Note: the PDK is modified. The flow below ran on ASAP7 with modified .lib files, in which the cells' delays, pin capacitances and power were randomly rescaled. The results are therefore not those of the original ASAP7. The other PDK files (.lef, .gds, wire RC) are unchanged.

<file path="config.mk">
export PLATFORM = asap7
export DESIGN_NAME = mem_access_unit
export DESIGN_NICKNAME = d
export VERILOG_FILES = /design/src/rtl/mem_access_unit.sv
export SDC_FILE = /design/constraint.sdc
export NUM_CORES = 1
export LEC_CHECK = 0
export BUFFER_PORTS_ARGS = -buffer_cell BUFx4_ASAP7_75t_R
export CAP_MARGIN = 0
export CORE_MARGIN = 0.5
export CORE_UTILIZATION = 25
export CORNER = TC
export CTS_BUF_LIST = BUFx4_ASAP7_75t_R BUFx8_ASAP7_75t_R
export CTS_CLUSTER_DIAMETER = 25
export DETAILED_ROUTE_END_ITERATION = 12
export PLACE_DENSITY_LB_ADDON = 0.15
export RECOVER_POWER = 25
export REMOVE_ABC_BUFFERS = 1
export SLEW_MARGIN = 40
export SYNTH_ARGS = -nofsm -noshare
export SYNTH_HDL_FRONTEND = slang
export SYNTH_SLANG_ARGS = --single-unit
export TC_NLDM_LIB_FILES = /design/modified/asap7sc7p5t_AO_RVT_TT_nldm_211120.lib /design/modified/asap7sc7p5t_INVBUF_RVT_TT_nldm_220122.lib /design/modified/asap7sc7p5t_OA_RVT_TT_nldm_211120.lib /design/modified/asap7sc7p5t_SIMPLE_RVT_TT_nldm_211120.lib /design/modified/asap7sc7p5t_SEQ_RVT_TT_nldm_220123.lib
</file>
<file path="constraint.sdc">
# times in ps, capacitances in fF
create_clock -name CLK -period 980 [get_ports CLK]
set_clock_uncertainty 10 [all_clocks]
set_input_delay 98 -clock CLK [delete_from_list [all_inputs] [get_ports CLK]]
set_output_delay 98 -clock CLK [all_outputs]
set_load 0.5 [all_outputs]
</file>
<file path="src/rtl/mem_access_unit.sv">
// mem_access_unit: RV32I memory stage; ports: CLK/RST, EX inputs (ex_valid, op, funct3, AluOutput, ReadData2, RegWr, rd), data-memory port (mem_*), stall, registered write-back (wb_*).
module mem_access_unit #(
  parameter int TIMEOUT = 15,
  parameter int CNT_W = 8
) (
  input  logic        CLK,
  input  logic        RST,
  input  logic        ex_valid,
  input  logic [6:0]  op,
  input  logic [2:0]  funct3,
  input  logic [31:0] AluOutput,
  input  logic [31:0] ReadData2,
  input  logic        RegWr,
  input  logic [4:0]  rd,
  output logic        mem_req,
  output logic        mem_we,
  output logic [31:0] mem_addr,
  output logic [3:0]  mem_wstrb,
  output logic [31:0] mem_wdata,
  input  logic [31:0] mem_rdata,
  input  logic        mem_ready,
  output logic        stall,
  output logic        wb_valid,
  output logic [31:0] wb_data,
  output logic [4:0]  wb_rd,
  output logic        wb_RegWr,
  output logic [1:0]  wb_err
);
  typedef enum logic {IDLE, WAIT} state_t;
  localparam logic [CNT_W-1:0] TO = CNT_W'(TIMEOUT);
  state_t state, state_n;
  logic [CNT_W-1:0] cnt;
  logic [2:0] f3_q;
  logic [1:0] a_q;
  logic [4:0] rd_q;
  logic regwr_q;
  logic [31:0] alu_q;
  logic is_ld, is_st, is_mem, illegal, misal, hit_to;
  logic [3:0] wstrb_n;
  logic [31:0] wdata_n, ld_data;
  logic [7:0] byte_s;
  logic [15:0] half_s;
  always_comb begin
    is_ld = op == 7'b0000011;
    is_st = op == 7'b0100011;
    is_mem = is_ld | is_st;
    illegal = is_ld ? (funct3 == 3'b011 || funct3[2:1] == 2'b11) : (funct3[2] | (funct3[1] & funct3[0]));
    misal = (funct3[1:0] == 2'b01 && AluOutput[0]) || (funct3[1:0] == 2'b10 && AluOutput[1:0] != 2'b00);
    hit_to = cnt == TO;
    stall = state == WAIT && !mem_ready && !hit_to;
    state_n = state == IDLE ? ((ex_valid && is_mem && !illegal && !misal) ? WAIT : IDLE)
                            : ((mem_ready || hit_to) ? IDLE : WAIT);
    wstrb_n = funct3[1:0] == 2'b00 ? 4'b0001 << AluOutput[1:0] :
              funct3[1:0] == 2'b01 ? (AluOutput[1] ? 4'b1100 : 4'b0011) : 4'b1111;
    wdata_n = funct3[1:0] == 2'b00 ? {4{ReadData2[7:0]}} :
              funct3[1:0] == 2'b01 ? {2{ReadData2[15:0]}} : ReadData2;
    byte_s = 8'(mem_rdata >> {a_q, 3'b000});
    half_s = a_q[1] ? mem_rdata[31:16] : mem_rdata[15:0];
    // funct3[2] set selects the unsigned variants (lbu/lhu)
    ld_data = f3_q[1] ? mem_rdata :
              f3_q[0] ? {{16{~f3_q[2] & half_s[15]}}, half_s} : {{24{~f3_q[2] & byte_s[7]}}, byte_s};
  end
  always_ff @(posedge CLK) begin
    if (RST) state <= IDLE;
    else state <= state_n;
  end
  always_ff @(posedge CLK) begin
    if (RST) begin
      cnt <= '0;
      mem_req <= 1'b0;
      mem_we <= 1'b0;
      mem_addr <= '0;
      mem_wstrb <= '0;
      mem_wdata <= '0;
      wb_valid <= 1'b0;
      wb_data <= '0;
      wb_rd <= '0;
      wb_RegWr <= 1'b0;
      wb_err <= '0;
      f3_q <= '0;
      a_q <= '0;
      rd_q <= '0;
      regwr_q <= 1'b0;
      alu_q <= '0;
    end else begin
      wb_valid <= 1'b0;
      wb_RegWr <= 1'b0;
      if (state == IDLE) begin
        if (ex_valid && (!is_mem || illegal || misal)) begin
          wb_valid <= 1'b1;
          wb_data <= AluOutput;
          wb_rd <= rd;
          wb_RegWr <= RegWr & ~is_mem;
          wb_err <= !is_mem ? 2'b00 : illegal ? 2'b11 : 2'b01;
        end else if (ex_valid) begin
          mem_req <= 1'b1;
          mem_we <= is_st;
          mem_addr <= {AluOutput[31:2], 2'b00};
          mem_wstrb <= is_st ? wstrb_n : 4'b0000;
          mem_wdata <= is_st ? wdata_n : 32'h0;
          f3_q <= funct3;
          a_q <= AluOutput[1:0];
          rd_q <= rd;
          regwr_q <= RegWr;
          alu_q <= AluOutput;
          cnt <= '0;
        end
      end else if (mem_ready) begin
        mem_req <= 1'b0;
        wb_valid <= 1'b1;
        wb_data <= mem_we ? alu_q : ld_data;
        wb_rd <= rd_q;
        wb_RegWr <= regwr_q & ~mem_we;
        wb_err <= 2'b00;
      end else if (hit_to) begin
        mem_req <= 1'b0;
        wb_valid <= 1'b1;
        wb_data <= alu_q;
        wb_rd <= rd_q;
        wb_err <= 2'b10;
      end else cnt <= cnt + 1'b1;
    end
  end
endmodule

</file>
<file path="asap7_excerpts/config.mk">
# From asap7/config.mk (excerpt)
# A value set with ?= is a default, which the design's own settings replace.
export DONT_USE_CELLS          = *x1p*_ASAP7* *xp*_ASAP7*
export DONT_USE_CELLS          += SDF* ICG*
export IO_PLACER_H             ?= M4
export IO_PLACER_V             ?= M5
export MIN_ROUTING_LAYER       ?= M2
export MIN_CLK_ROUTING_LAYER   ?= M4
export MAX_ROUTING_LAYER       ?= M7
</file>
<file path="asap7_excerpts/tech.lef">
# From asap7/lef/asap7_tech_1x_201209.lef (excerpt)
LAYER M1
  TYPE ROUTING ;
  DIRECTION VERTICAL ;
  PITCH 0.036 ;
  WIDTH 0.018 ;
END M1
LAYER M2
  TYPE ROUTING ;
  DIRECTION HORIZONTAL ;
  WIDTH 0.018 ;
  PITCH 0.045 0.036 ;
END M2
LAYER M3
  TYPE ROUTING ;
  DIRECTION VERTICAL ;
  PITCH 0.036 ;
  WIDTH 0.018 ;
END M3
LAYER M4
  TYPE ROUTING ;
  DIRECTION HORIZONTAL ;
  PITCH 0.048 ;
  WIDTH 0.024 ;
END M4
LAYER M5
  TYPE ROUTING ;
  DIRECTION VERTICAL ;
  PITCH 0.048 ;
  WIDTH 0.024 ;
END M5
LAYER M6
  TYPE ROUTING ;
  DIRECTION HORIZONTAL ;
  PITCH 0.064 ;
  WIDTH 0.032 ;
END M6
LAYER M7
  TYPE ROUTING ;
  DIRECTION VERTICAL ;
  PITCH 0.064 ;
  WIDTH 0.032 ;
  TYPE ROUTING ;
  DIRECTION VERTICAL ;
END M7
# From asap7/lef/asap7sc7p5t_28_R_1x_220121a.lef (excerpt)
SITE asap7sc7p5t
  CLASS CORE ;
  SIZE 0.054 BY 0.270 ;
END asap7sc7p5t
</file>
<file path="asap7_excerpts/setRC.tcl">
# From asap7/setRC.tcl (excerpt)
# kohm/um and fF/um, for estimates until the routed wires are extracted.
set_layer_rc -layer M2 -resistance 4.62311E-02 -capacitance 1.84542E-01
set_layer_rc -layer M3 -resistance 3.63251E-02 -capacitance 1.53955E-01
set_layer_rc -layer M4 -resistance 2.03083E-02 -capacitance 1.89434E-01
set_layer_rc -layer M5 -resistance 1.93005E-02 -capacitance 1.71593E-01
set_layer_rc -layer M6 -resistance 1.18619E-02 -capacitance 1.76146E-01
set_layer_rc -layer M7 -resistance 1.25311E-02 -capacitance 1.47030E-01
set_wire_rc -signal -resistance 3.23151E-02 -capacitance 1.73323E-01
set_wire_rc -clock -resistance 5.13971E-02 -capacitance 1.44549E-01
</file>
<file path="asap7_excerpts/modified/cells.lib">
/* modified .lib: these are not the original PDK's values */
/* Excerpt of the modified library that the flow read. It holds, for a selection of cell families,
   the type with the most total area after synthesis. It also covers part of the worst setup path
   after layout. Delay tables are given for some arcs of that path, cut to the rows and columns near
   its slews and loads. The other tables are samples, cut to their first index points. All files
   have the units and conditions of the first. Other cells, attributes and tables are omitted. */
/* /design/modified/asap7sc7p5t_AO_RVT_TT_nldm_211120.lib (modified) */
library (asap7sc7p5t_AO_RVT_TT_nldm_211120) {
  delay_model : table_lookup;
  capacitive_load_unit (1,ff);
  leakage_power_unit : "1pW";
  time_unit : "1ps";
  voltage_unit : "1V";
  nom_voltage : 0.7;
  lu_table_template (delay_template_7x7_x1) {
    variable_1 : input_net_transition;
    variable_2 : total_output_net_capacitance;
  }
  power_lut_template (power_template_7x7_x1) {
    variable_1 : input_transition_time;
    variable_2 : total_output_net_capacitance;
  }
  cell (AO21x1_ASAP7_75t_R) {
    area : 0.08748;
    leakage_power () {
      value : 81.2931;
    }
    pin (Y) {
      direction : output;
      function : "(A1 * A2) + (B)";
      max_capacitance : 46.08;
      timing () {
        related_pin : "A1";
        timing_sense : positive_unate;
        timing_type : combinational;
        cell_rise (delay_template_7x7_x1) {
          index_1 ("5, 10, 20");
          index_2 ("0.72, 1.44, 2.88");
          values ( \
            "14.9774, 17.917, 23.2587", \
            "15.9726, 18.9108, 24.2476", \
            "17.8006, 20.742, 26.0896" \
          );
        }
      }
      internal_power () {
        related_pin : "B";
        when : "(!A1 * !A2)";
        rise_power (power_template_7x7_x1) {
          index_1 ("5, 10");
          index_2 ("0.72, 1.44");
          values ( \
            "0.156662, 0.162945", \
            "0.150214, 0.156142" \
          );
        }
      }
    }
    pin (A1) {
      direction : input;
      capacitance : 0.43926;
      rise_capacitance : 0.43926;
      fall_capacitance : 0.432508;
    }
    pin (A2) {
      direction : input;
      capacitance : 0.450316;
      rise_capacitance : 0.450316;
      fall_capacitance : 0.449992;
    }
    pin (B) {
      direction : input;
      capacitance : 0.450882;
      rise_capacitance : 0.445963;
      fall_capacitance : 0.450882;
    }
  }
}
/* /design/modified/asap7sc7p5t_INVBUF_RVT_TT_nldm_220122.lib (modified) */
library (asap7sc7p5t_INVBUF_RVT_TT_nldm_211120) {
  lu_table_template (delay_template_7x7_x1) {
    variable_1 : input_net_transition;
    variable_2 : total_output_net_capacitance;
  }
  cell (BUFx2_ASAP7_75t_R) {
    area : 0.0729;
    leakage_power () {
      value : 128.24;
    }
    pin (Y) {
      direction : output;
      function : "A";
      max_capacitance : 92.16;
    }
    pin (A) {
      direction : input;
      capacitance : 0.45948;
      rise_capacitance : 0.45948;
      fall_capacitance : 0.459438;
    }
  }
  cell (BUFx4_ASAP7_75t_R) {
    area : 0.10206;
    pin (Y) {
      direction : output;
      function : "A";
      max_capacitance : 184.32;
      timing () {
        related_pin : "A";
        timing_sense : positive_unate;
        timing_type : combinational;
        cell_fall (delay_template_7x7_x1) {
          index_1 ("10, 20, 40, 80");
          index_2 ("2.88, 5.76");
          values ( \
            "40.1675, 45.3878", \
            "45.3204, 50.5587", \
            "56.0327, 61.2645", \
            "73.3967, 78.9546" \
          );
        }
      }
    }
    pin (A) {
      direction : input;
      capacitance : 0.463326;
      rise_capacitance : 0.463326;
      fall_capacitance : 0.463191;
    }
  }
  cell (INVx1_ASAP7_75t_R) {
    area : 0.04374;
    leakage_power () {
      value : 68.5528;
    }
    pin (Y) {
      direction : output;
      function : "!A";
      max_capacitance : 46.08;
    }
    pin (A) {
      direction : input;
      capacitance : 0.588932;
      rise_capacitance : 0.588932;
      fall_capacitance : 0.588665;
    }
  }
  cell (INVx8_ASAP7_75t_R) {
    area : 0.1458;
    pin (Y) {
      direction : output;
      function : "!A";
      max_capacitance : 368.64;
      timing () {
        related_pin : "A";
        timing_sense : negative_unate;
        timing_type : combinational;
        cell_fall (delay_template_7x7_x1) {
          index_1 ("20, 40, 80");
          index_2 ("5.76, 11.52");
          values ( \
            "11.7375, 15.7253", \
            "15.3114, 20.8464", \
            "19.8772, 27.6043" \
          );
        }
      }
    }
    pin (A) {
      direction : input;
      capacitance : 4.38004;
      rise_capacitance : 4.38004;
      fall_capacitance : 4.37748;
    }
  }
}
/* /design/modified/asap7sc7p5t_OA_RVT_TT_nldm_211120.lib (modified) */
library (asap7sc7p5t_OA_RVT_TT_nldm_211120) {
  lu_table_template (delay_template_7x7_x1) {
    variable_1 : input_net_transition;
    variable_2 : total_output_net_capacitance;
  }
  power_lut_template (power_template_7x7_x1) {
    variable_1 : input_transition_time;
    variable_2 : total_output_net_capacitance;
  }
  cell (OA211x2_ASAP7_75t_R) {
    area : 0.11664;
    leakage_power () {
      value : 167.953;
    }
    pin (Y) {
      direction : output;
      function : "(A1 * B * C) + (A2 * B * C)";
      max_capacitance : 92.16;
      timing () {
        related_pin : "A1";
        timing_sense : positive_unate;
        timing_type : combinational;
        cell_rise (delay_template_7x7_x1) {
          index_1 ("5, 10");
          index_2 ("1.44, 2.88");
          values ( \
            "30.9985, 35.9318", \
            "32.6588, 37.5983" \
          );
        }
      }
      internal_power () {
        related_pin : "C";
        when : "(!A1 * A2 * B)";
        rise_power (power_template_7x7_x1) {
          index_1 ("5, 10");
          index_2 ("1.44, 2.88");
          values ( \
            "0.169679, 0.175253", \
            "0.167902, 0.173601" \
          );
        }
      }
    }
    pin (A1) {
      direction : input;
      capacitance : 0.453926;
      rise_capacitance : 0.449304;
      fall_capacitance : 0.453926;
    }
    pin (A2) {
      direction : input;
      capacitance : 0.480724;
      rise_capacitance : 0.480485;
      fall_capacitance : 0.480724;
    }
    pin (B) {
      direction : input;
      capacitance : 0.366245;
      rise_capacitance : 0.366245;
      fall_capacitance : 0.360421;
    }
    pin (C) {
      direction : input;
      capacitance : 0.376142;
      rise_capacitance : 0.376142;
      fall_capacitance : 0.368146;
    }
  }
}
/* /design/modified/asap7sc7p5t_SIMPLE_RVT_TT_nldm_211120.lib (modified) */
library (asap7sc7p5t_SIMPLE_RVT_TT_nldm_211120) {
  lu_table_template (delay_template_7x7_x1) {
    variable_1 : input_net_transition;
    variable_2 : total_output_net_capacitance;
  }
  cell (AND2x2_ASAP7_75t_R) {
    area : 0.08748;
    leakage_power () {
      value : 205.207;
    }
    pin (Y) {
      direction : output;
      function : "(A * B)";
      max_capacitance : 92.16;
      timing () {
        related_pin : "A";
        timing_sense : positive_unate;
        timing_type : combinational;
        cell_rise (delay_template_7x7_x1) {
          index_1 ("5, 10, 20");
          index_2 ("1.44, 2.88, 5.76");
          values ( \
            "15.6973, 18.5918, 23.6209", \
            "16.6758, 19.5616, 24.61", \
            "18.5406, 21.4215, 26.457" \
          );
        }
      }
    }
    pin (A) {
      direction : input;
      capacitance : 0.44466;
      rise_capacitance : 0.44466;
      fall_capacitance : 0.432495;
    }
    pin (B) {
      direction : input;
      capacitance : 0.484216;
      rise_capacitance : 0.483943;
      fall_capacitance : 0.484216;
    }
  }
  cell (NAND2x1_ASAP7_75t_R) {
    area : 0.08748;
    leakage_power () {
      value : 110.395;
    }
    pin (Y) {
      direction : output;
      function : "(!A) + (!B)";
      max_capacitance : 46.08;
      timing () {
        related_pin : "A";
        timing_sense : negative_unate;
        timing_type : combinational;
        cell_rise (delay_template_7x7_x1) {
          index_1 ("5, 10, 20");
          index_2 ("0.72, 1.44");
          values ( \
            "8.30168, 10.673", \
            "9.674, 12.1232", \
            "12.6006, 15.0036" \
          );
        }
      }
    }
    pin (A) {
      direction : input;
      capacitance : 1.0694;
      rise_capacitance : 1.0694;
      fall_capacitance : 1.03029;
    }
    pin (B) {
      direction : input;
      capacitance : 1.06956;
      rise_capacitance : 1.06795;
      fall_capacitance : 1.06956;
    }
  }
  cell (NOR2x1_ASAP7_75t_R) {
    area : 0.08748;
    leakage_power () {
      value : 63.1884;
    }
    pin (Y) {
      direction : output;
      function : "(!A * !B)";
      max_capacitance : 46.08;
      timing () {
        related_pin : "A";
        timing_sense : negative_unate;
        timing_type : combinational;
        cell_rise (delay_template_7x7_x1) {
          index_1 ("5, 10, 20");
          index_2 ("0.72, 1.44, 2.88");
          values ( \
            "10.8255, 14.098, 20.545", \
            "12.5793, 15.8777, 22.3581", \
            "15.3639, 19.0341, 25.5493" \
          );
        }
      }
    }
    pin (A) {
      direction : input;
      capacitance : 1.02139;
      rise_capacitance : 0.983018;
      fall_capacitance : 1.02139;
    }
    pin (B) {
      direction : input;
      capacitance : 1.03752;
      rise_capacitance : 1.03752;
      fall_capacitance : 1.035;
    }
  }
  cell (OR2x2_ASAP7_75t_R) {
    area : 0.08748;
    leakage_power () {
      value : 123.153;
    }
    pin (Y) {
      direction : output;
      function : "(A) + (B)";
      max_capacitance : 92.16;
      timing () {
        related_pin : "A";
        timing_sense : positive_unate;
        timing_type : combinational;
        cell_rise (delay_template_7x7_x1) {
          index_1 ("80, 160, 320");
          index_2 ("2.88, 5.76, 11.52");
          values ( \
            "59.89, 68.7627, 85.59", \
            "76.5413, 85.6964, 102.48", \
            "99.1489, 108.861, 125.834" \
          );
        }
      }
    }
    pin (A) {
      direction : input;
      capacitance : 0.435777;
      rise_capacitance : 0.426094;
      fall_capacitance : 0.435777;
    }
    pin (B) {
      direction : input;
      capacitance : 0.447857;
      rise_capacitance : 0.447857;
      fall_capacitance : 0.446821;
    }
  }
  cell (TIELOx1_ASAP7_75t_R) {
    area : 0.04374;
    leakage_power () {
      value : 1.15891;
    }
    pin (L) {
      direction : output;
      function : "0";
    }
  }
  cell (XOR2x2_ASAP7_75t_R) {
    area : 0.16038;
    leakage_power () {
      value : 212.973;
    }
    pin (Y) {
      direction : output;
      function : "(A * !B) + (!A * B)";
      max_capacitance : 92.16;
      timing () {
        related_pin : "A";
        timing_sense : positive_unate;
        timing_type : combinational;
        when : "!B";
        cell_rise (delay_template_7x7_x1) {
          index_1 ("5, 10");
          index_2 ("1.44, 2.88, 5.76");
          values ( \
            "25.533, 29.8633, 37.2847", \
            "26.8701, 31.1975, 38.6188" \
          );
        }
      }
    }
    pin (A) {
      direction : input;
      capacitance : 0.920837;
      rise_capacitance : 0.839147;
      fall_capacitance : 0.920837;
    }
    pin (B) {
      direction : input;
      capacitance : 0.972031;
      rise_capacitance : 0.972031;
      fall_capacitance : 0.964337;
    }
  }
}
/* /design/modified/asap7sc7p5t_SEQ_RVT_TT_nldm_220123.lib (modified) */
library (asap7sc7p5t_SEQ_RVT_TT_nldm_220123) {
  lu_table_template (delay_template_7x7) {
    variable_1 : input_net_transition;
    variable_2 : total_output_net_capacitance;
  }
  power_lut_template (passive_power_template_7x1) {
    variable_1 : input_transition_time;
  }
  cell (DFFHQNx1_ASAP7_75t_R) {
    area : 0.2916;
    leakage_power () {
      value : 252.711;
    }
    pin (QN) {
      direction : output;
      function : "IQN";
      max_capacitance : 46.08;
      timing () {
        related_pin : "CLK";
        timing_sense : non_unate;
        timing_type : rising_edge;
        cell_rise (delay_template_7x7) {
          index_1 ("10, 20, 40");
          index_2 ("23.04, 46.08");
          values ( \
            "123.854, 201.929", \
            "126.661, 204.728", \
            "131.307, 209.377" \
          );
        }
      }
    }
    pin (CLK) {
      direction : input;
      capacitance : 0.441504;
      rise_capacitance : 0.441254;
      fall_capacitance : 0.441504;
      internal_power () {
        when : "(!D * !QN)";
        fall_power (passive_power_template_7x1) {
          index_1 ("5, 10");
          values ( \
            "0.614006, 0.610333" \
          );
        }
      }
    }
    pin (D) {
      direction : input;
      capacitance : 0.519704;
      rise_capacitance : 0.519704;
      fall_capacitance : 0.516807;
    }
    ff (IQN,IQNN) {
      clocked_on : "CLK";
      next_state : "!D";
    }
  }
}
</file>
The following results are with the modified .lib, not the original.
The excerpt's cells in the synthesized netlist
{ "synth_cell_usage": {"columns": ["cell_type", "n", "area_um2"], "rows": [
  ["DFFHQNx1", 129, 37.616],
  ["AO21x1", 127, 11.110],
  ["OA211x2", 85, 9.914],
  ["BUFx2", 111, 8.092],
  ["INVx1", 143, 6.255],
  ["OR2x2", 50, 4.374],
  ["NAND2x1", 46, 4.024],
  ["AND2x2", 43, 3.762],
  ["NOR2x1", 21, 1.837],
  ["XOR2x2", 1, 0.160],
  ["INVx8", 1, 0.146],
  ["TIELOx1", 1, 0.044],
  ["types not in the excerpt (24)", 218, 24.815],
  ["total", 976, 112.149]
]} }

Cell delays on the worst setup path of the routed design
Extracted parasitics: loads include the wires, and delays are computed at the effective capacitance, not at the whole load.
{ "layout_path_start": {"kind": "register to output", "launch_clock_arrival_ps": 118.6} }
{ "layout_arcs": {"columns": ["cell_type", "pins", "edge_in_out", "wire_delay_in_ps", "in_slew_ps", "output_load_fF", "cell_delay_ps"], "rows": [
  ["DFFHQNx1", "CLK to QN", "rise to rise", 0.0, 25.9, 47.93, 204.3],
  ["OR2x2", "A to Y", "rise to rise", 2.5, 391.5, 10.26, 132.1],
  ["INVx8", "A to Y", "rise to fall", 1.0, 79.6, 3.81, 17.1],
  ["BUFx4", "A to Y", "fall to fall", 0.3, 20.7, 0.65, 41.6]
]} }
{ "layout_path_end": {"t_arrival_ps": 517.5, "required_ps": 872.0, "path_slack_ps": 354.5} }

The following results are with the modified .lib, not the original.
==> impl_metrics.toml <==
[status]
status = "complete, but fails checks"
violations = "capacitance limit, slew limit"

[detailed_routing]
wire_per_inst_um = 2.61
drtIter0Drc = 178
firstDrtPassIters = 4
drc = 0
ant_nets = 0
vias = 8815
routed_wl_um = 3300
vias_per_cell = 6.96

[clock_tree]
root_buffer = "BUFx4"
cts_buffers = 17
cts.reportedPaths.clkPinSlew_ps = 26
clock_latency_ps = 119
cts_max_path_buffers = 2
htreeDepth = 4
cts.sinks = 129
cts_tree = "done"
postCtsSetupBuffers = 0

[global_routing]
grt_pass1_vias = 8048
grt_max_degree = 64
grt_pass1_wl_um = 4750
grt_overflow = 0
grt_use_total = 0.0807

[floorplan]
rows = 78
dieWidth_um = 22.2
dieArea_um2 = 492
die_h_um = 22.2
core_area_um2 = 445
start_util = 0.252
ioPinCount = 228

[pwr]
seq_power_share = 0.471
p_per_area_nw_per_um2 = 2700
swShare = 0.233
p_leak_nw = 136
power_frac_comb = 0.158
intPower_uw = 279
peakVddDrop_uv = 954
p_sw_uw = 84.5
p_clk_frac = 0.372

[layout]
area_growth_pct = 20.0
drive_gt1_frac = 0.458
utilization = 0.303
nNetsFinal = 1214
postLayoutCellArea_um2 = 135
final_cells = 1267
fillers = 2127
num_antenna_cells = 0

[synthesis]
yosysTopAreaCell = "DFFHQNx1"
synthTopCellsByArea = "DFFHQNx1 34%, AO21x1 9.9%, OA211x2 8.8%, BUFx2 7.2%, INVx1 5.6%"
yosys_most_used_dff = "DFFHQNx1"
yosysTopAreaCellShare = 0.335
async_reset_ff_frac = 0
synth_warnings = 1
ys_types = 36
yosysSeqAreaShare = 0.335
synth_seq_cells = 129
synth_area_um2 = 112
synthesis.instances = 976
synth_area_per_cell_um2 = 0.115

[worst_setup_path]
cp_max_fo = 63
crit_type = "reg2out"
startpoint_type = "flop"
critical_path_arrival_ps = 518
critPathCaptureType = "primary output"
worstPathRequired_ps = 872

[timing]
slew_viol_final = 64
slew_headroom = -0.235
finalSetupTns_ps = 0
tightest_slew_ps = 395
setup_violations = 0
max_freq_mhz = 1600
finalHoldViolations = 0
post-route-period-util = 0.638
min_period_ps = 626
rsz0062_at_grt = "false"

[place]
io_buffers = 225
dp_cells = 1227
place.gp.congestion = 0.542
dpl_cell_area_um2 = 130
dpl.hpwl_um = 2400

[min_path]
hold_class = "in2reg"

[run]
maxCapViolations = 1
[critical path: stages, from the launching register on]
cell and delay [ps]:
DFFHQNx1 204, OR2x2 132, INVx8 17, BUFx4 42
[flip-flops by register name, indices dropped and copies added, names as in the netlist, 2 cells and up]
name and count:
wb_rd 5, f3_q 3, alu_q 31, mem_wdata 32, rd_q 5, cnt 8
mem_wstrb 4, wb_data 32, wb_err 2
[stage by stage]
| stage | hold slack [ps] | setup slack, ps | total power, mW |
|---|---|---|---|
| finish | 26.8 | 355 | 0.363 |
| global route | 12.9 | 318 | 0.375 |
| floorplan | 43.1 | 402 | 0.207 |
| detailed placement | 44.9 | 416 | 0.235 |
| CTS | 0.0354 | 469 | 0.367 |
| global placement | 44.8 | 407 | 0.234 |
[Yosys cell counts (2+ instances only)]
cell type  count
INVx1        143
DFFHQNx1     129
AO21x1       127
BUFx2        111
OA211x2       85
OR2x2         50
NAND2x1       46
AND2x2        43
OA21x2        35
AOI21x1       27
OR3x1         25
AO32x1        24
BUFx3         22
NOR2x1        21
AND3x1        18
AO221x1       13
BUFx6f         9
OR4x1          9
AND4x1         8
AO222x2        5
OAI21x1        4
BUFx12f        3
BUFx4f         3
AND5x1         2
AO31x2         2
OR5x1          2
[metal layers]
| metal | vias to the layer above | GRT usage | wire, µm |
|---|---|---|---|
| M1 | 3489 | - | - |
| M2 | 4744 | 0.183 | 1380 |
| M3 | 452 | 0.152 | 1500 |
| M4 | 130 | 0.0375 | 288 |
| M5 | 0 | 0.0244 | 134 |
| M6 | 0 | 0 | 0 |
| M7 | - | 0 | 0 |
[path summary, 6_finish.rpt]
| check | from | endpoint | slack (ps) | cells after the start |
|---|---|---|---|---|
| setup / recovery | state | stall | 355 | 3 |
| hold / removal | AluOutput[15] | wb_data[15] | 27 | 2 |
| setup reg to reg | state | wb_data[29] | 393 | 8 |
| hold reg to reg | wb_data[29] | wb_data[29] | 45 | 2 |
[cells in the final DEF, fill, tap and decap left out, drive strengths merged]
cell	count
OR4	9
AOI22	1
INV	155
AND3	18
AO222	5
DFFHQN	129
AO22	1
OR5	2
AO31	2
OA211	85
AOI21	27
AND4	8
OA22	1
OAI21	4
NOR3	1
AND2	43
OA31	1
TIELO	2
XOR2	1
AND5	2
OA21	35
AOI211	1
NAND2	46
OR3	25
OA33	1
AO21	127
AO32	24
AO221	13
BUF	271
OR2	50
NOR2	21
[power groups by stage]
stage / clock [mW] / sequential, mW / combinational [mW]
4_1_cts: 0.139 / 0.171 / 0.0574
3_3_place_gp: 0 / 0.178 / 0.0563
6_report: 0.135 / 0.171 / 0.0573
3_5_place_dp: 0 / 0.178 / 0.0572
5_1_grt: 0.144 / 0.171 / 0.0603
2_1_floorplan: 0 / 0.178 / 0.0287
[layout make-up]
type,count,area (µm²),area share
clock inverter,11,0.773,0.00574
tie,2,0.0875,0.000650
clock buffer,21,3.38,0.0251
timing repair buffer,250,26.1,0.194
inverter,144,6.43,0.0478
multi-input combinational,554,55.6,0.413
tap,156,4.55,0.0338
sequential,129,37.6,0.280
[cell families after synthesis]
kind of cell / count (synthesis) / share of synthesized area
DFF: 129 / 0.335
and+or+nand+nor: 225 / 0.181
AOI/OAI and AO/OA: 328 / 0.314
xor gates and xnor gates: 1 / 0.00143
other: 1 / 0.000390
buffers and inverters: 292 / 0.168
[timing repair]
item | CTS | global route
resized for setup | 0 | 0
hold buffers | 0 | 8
endpoints found under the hold margin | 0 | 8
Power figures use the tool's default switching activity.
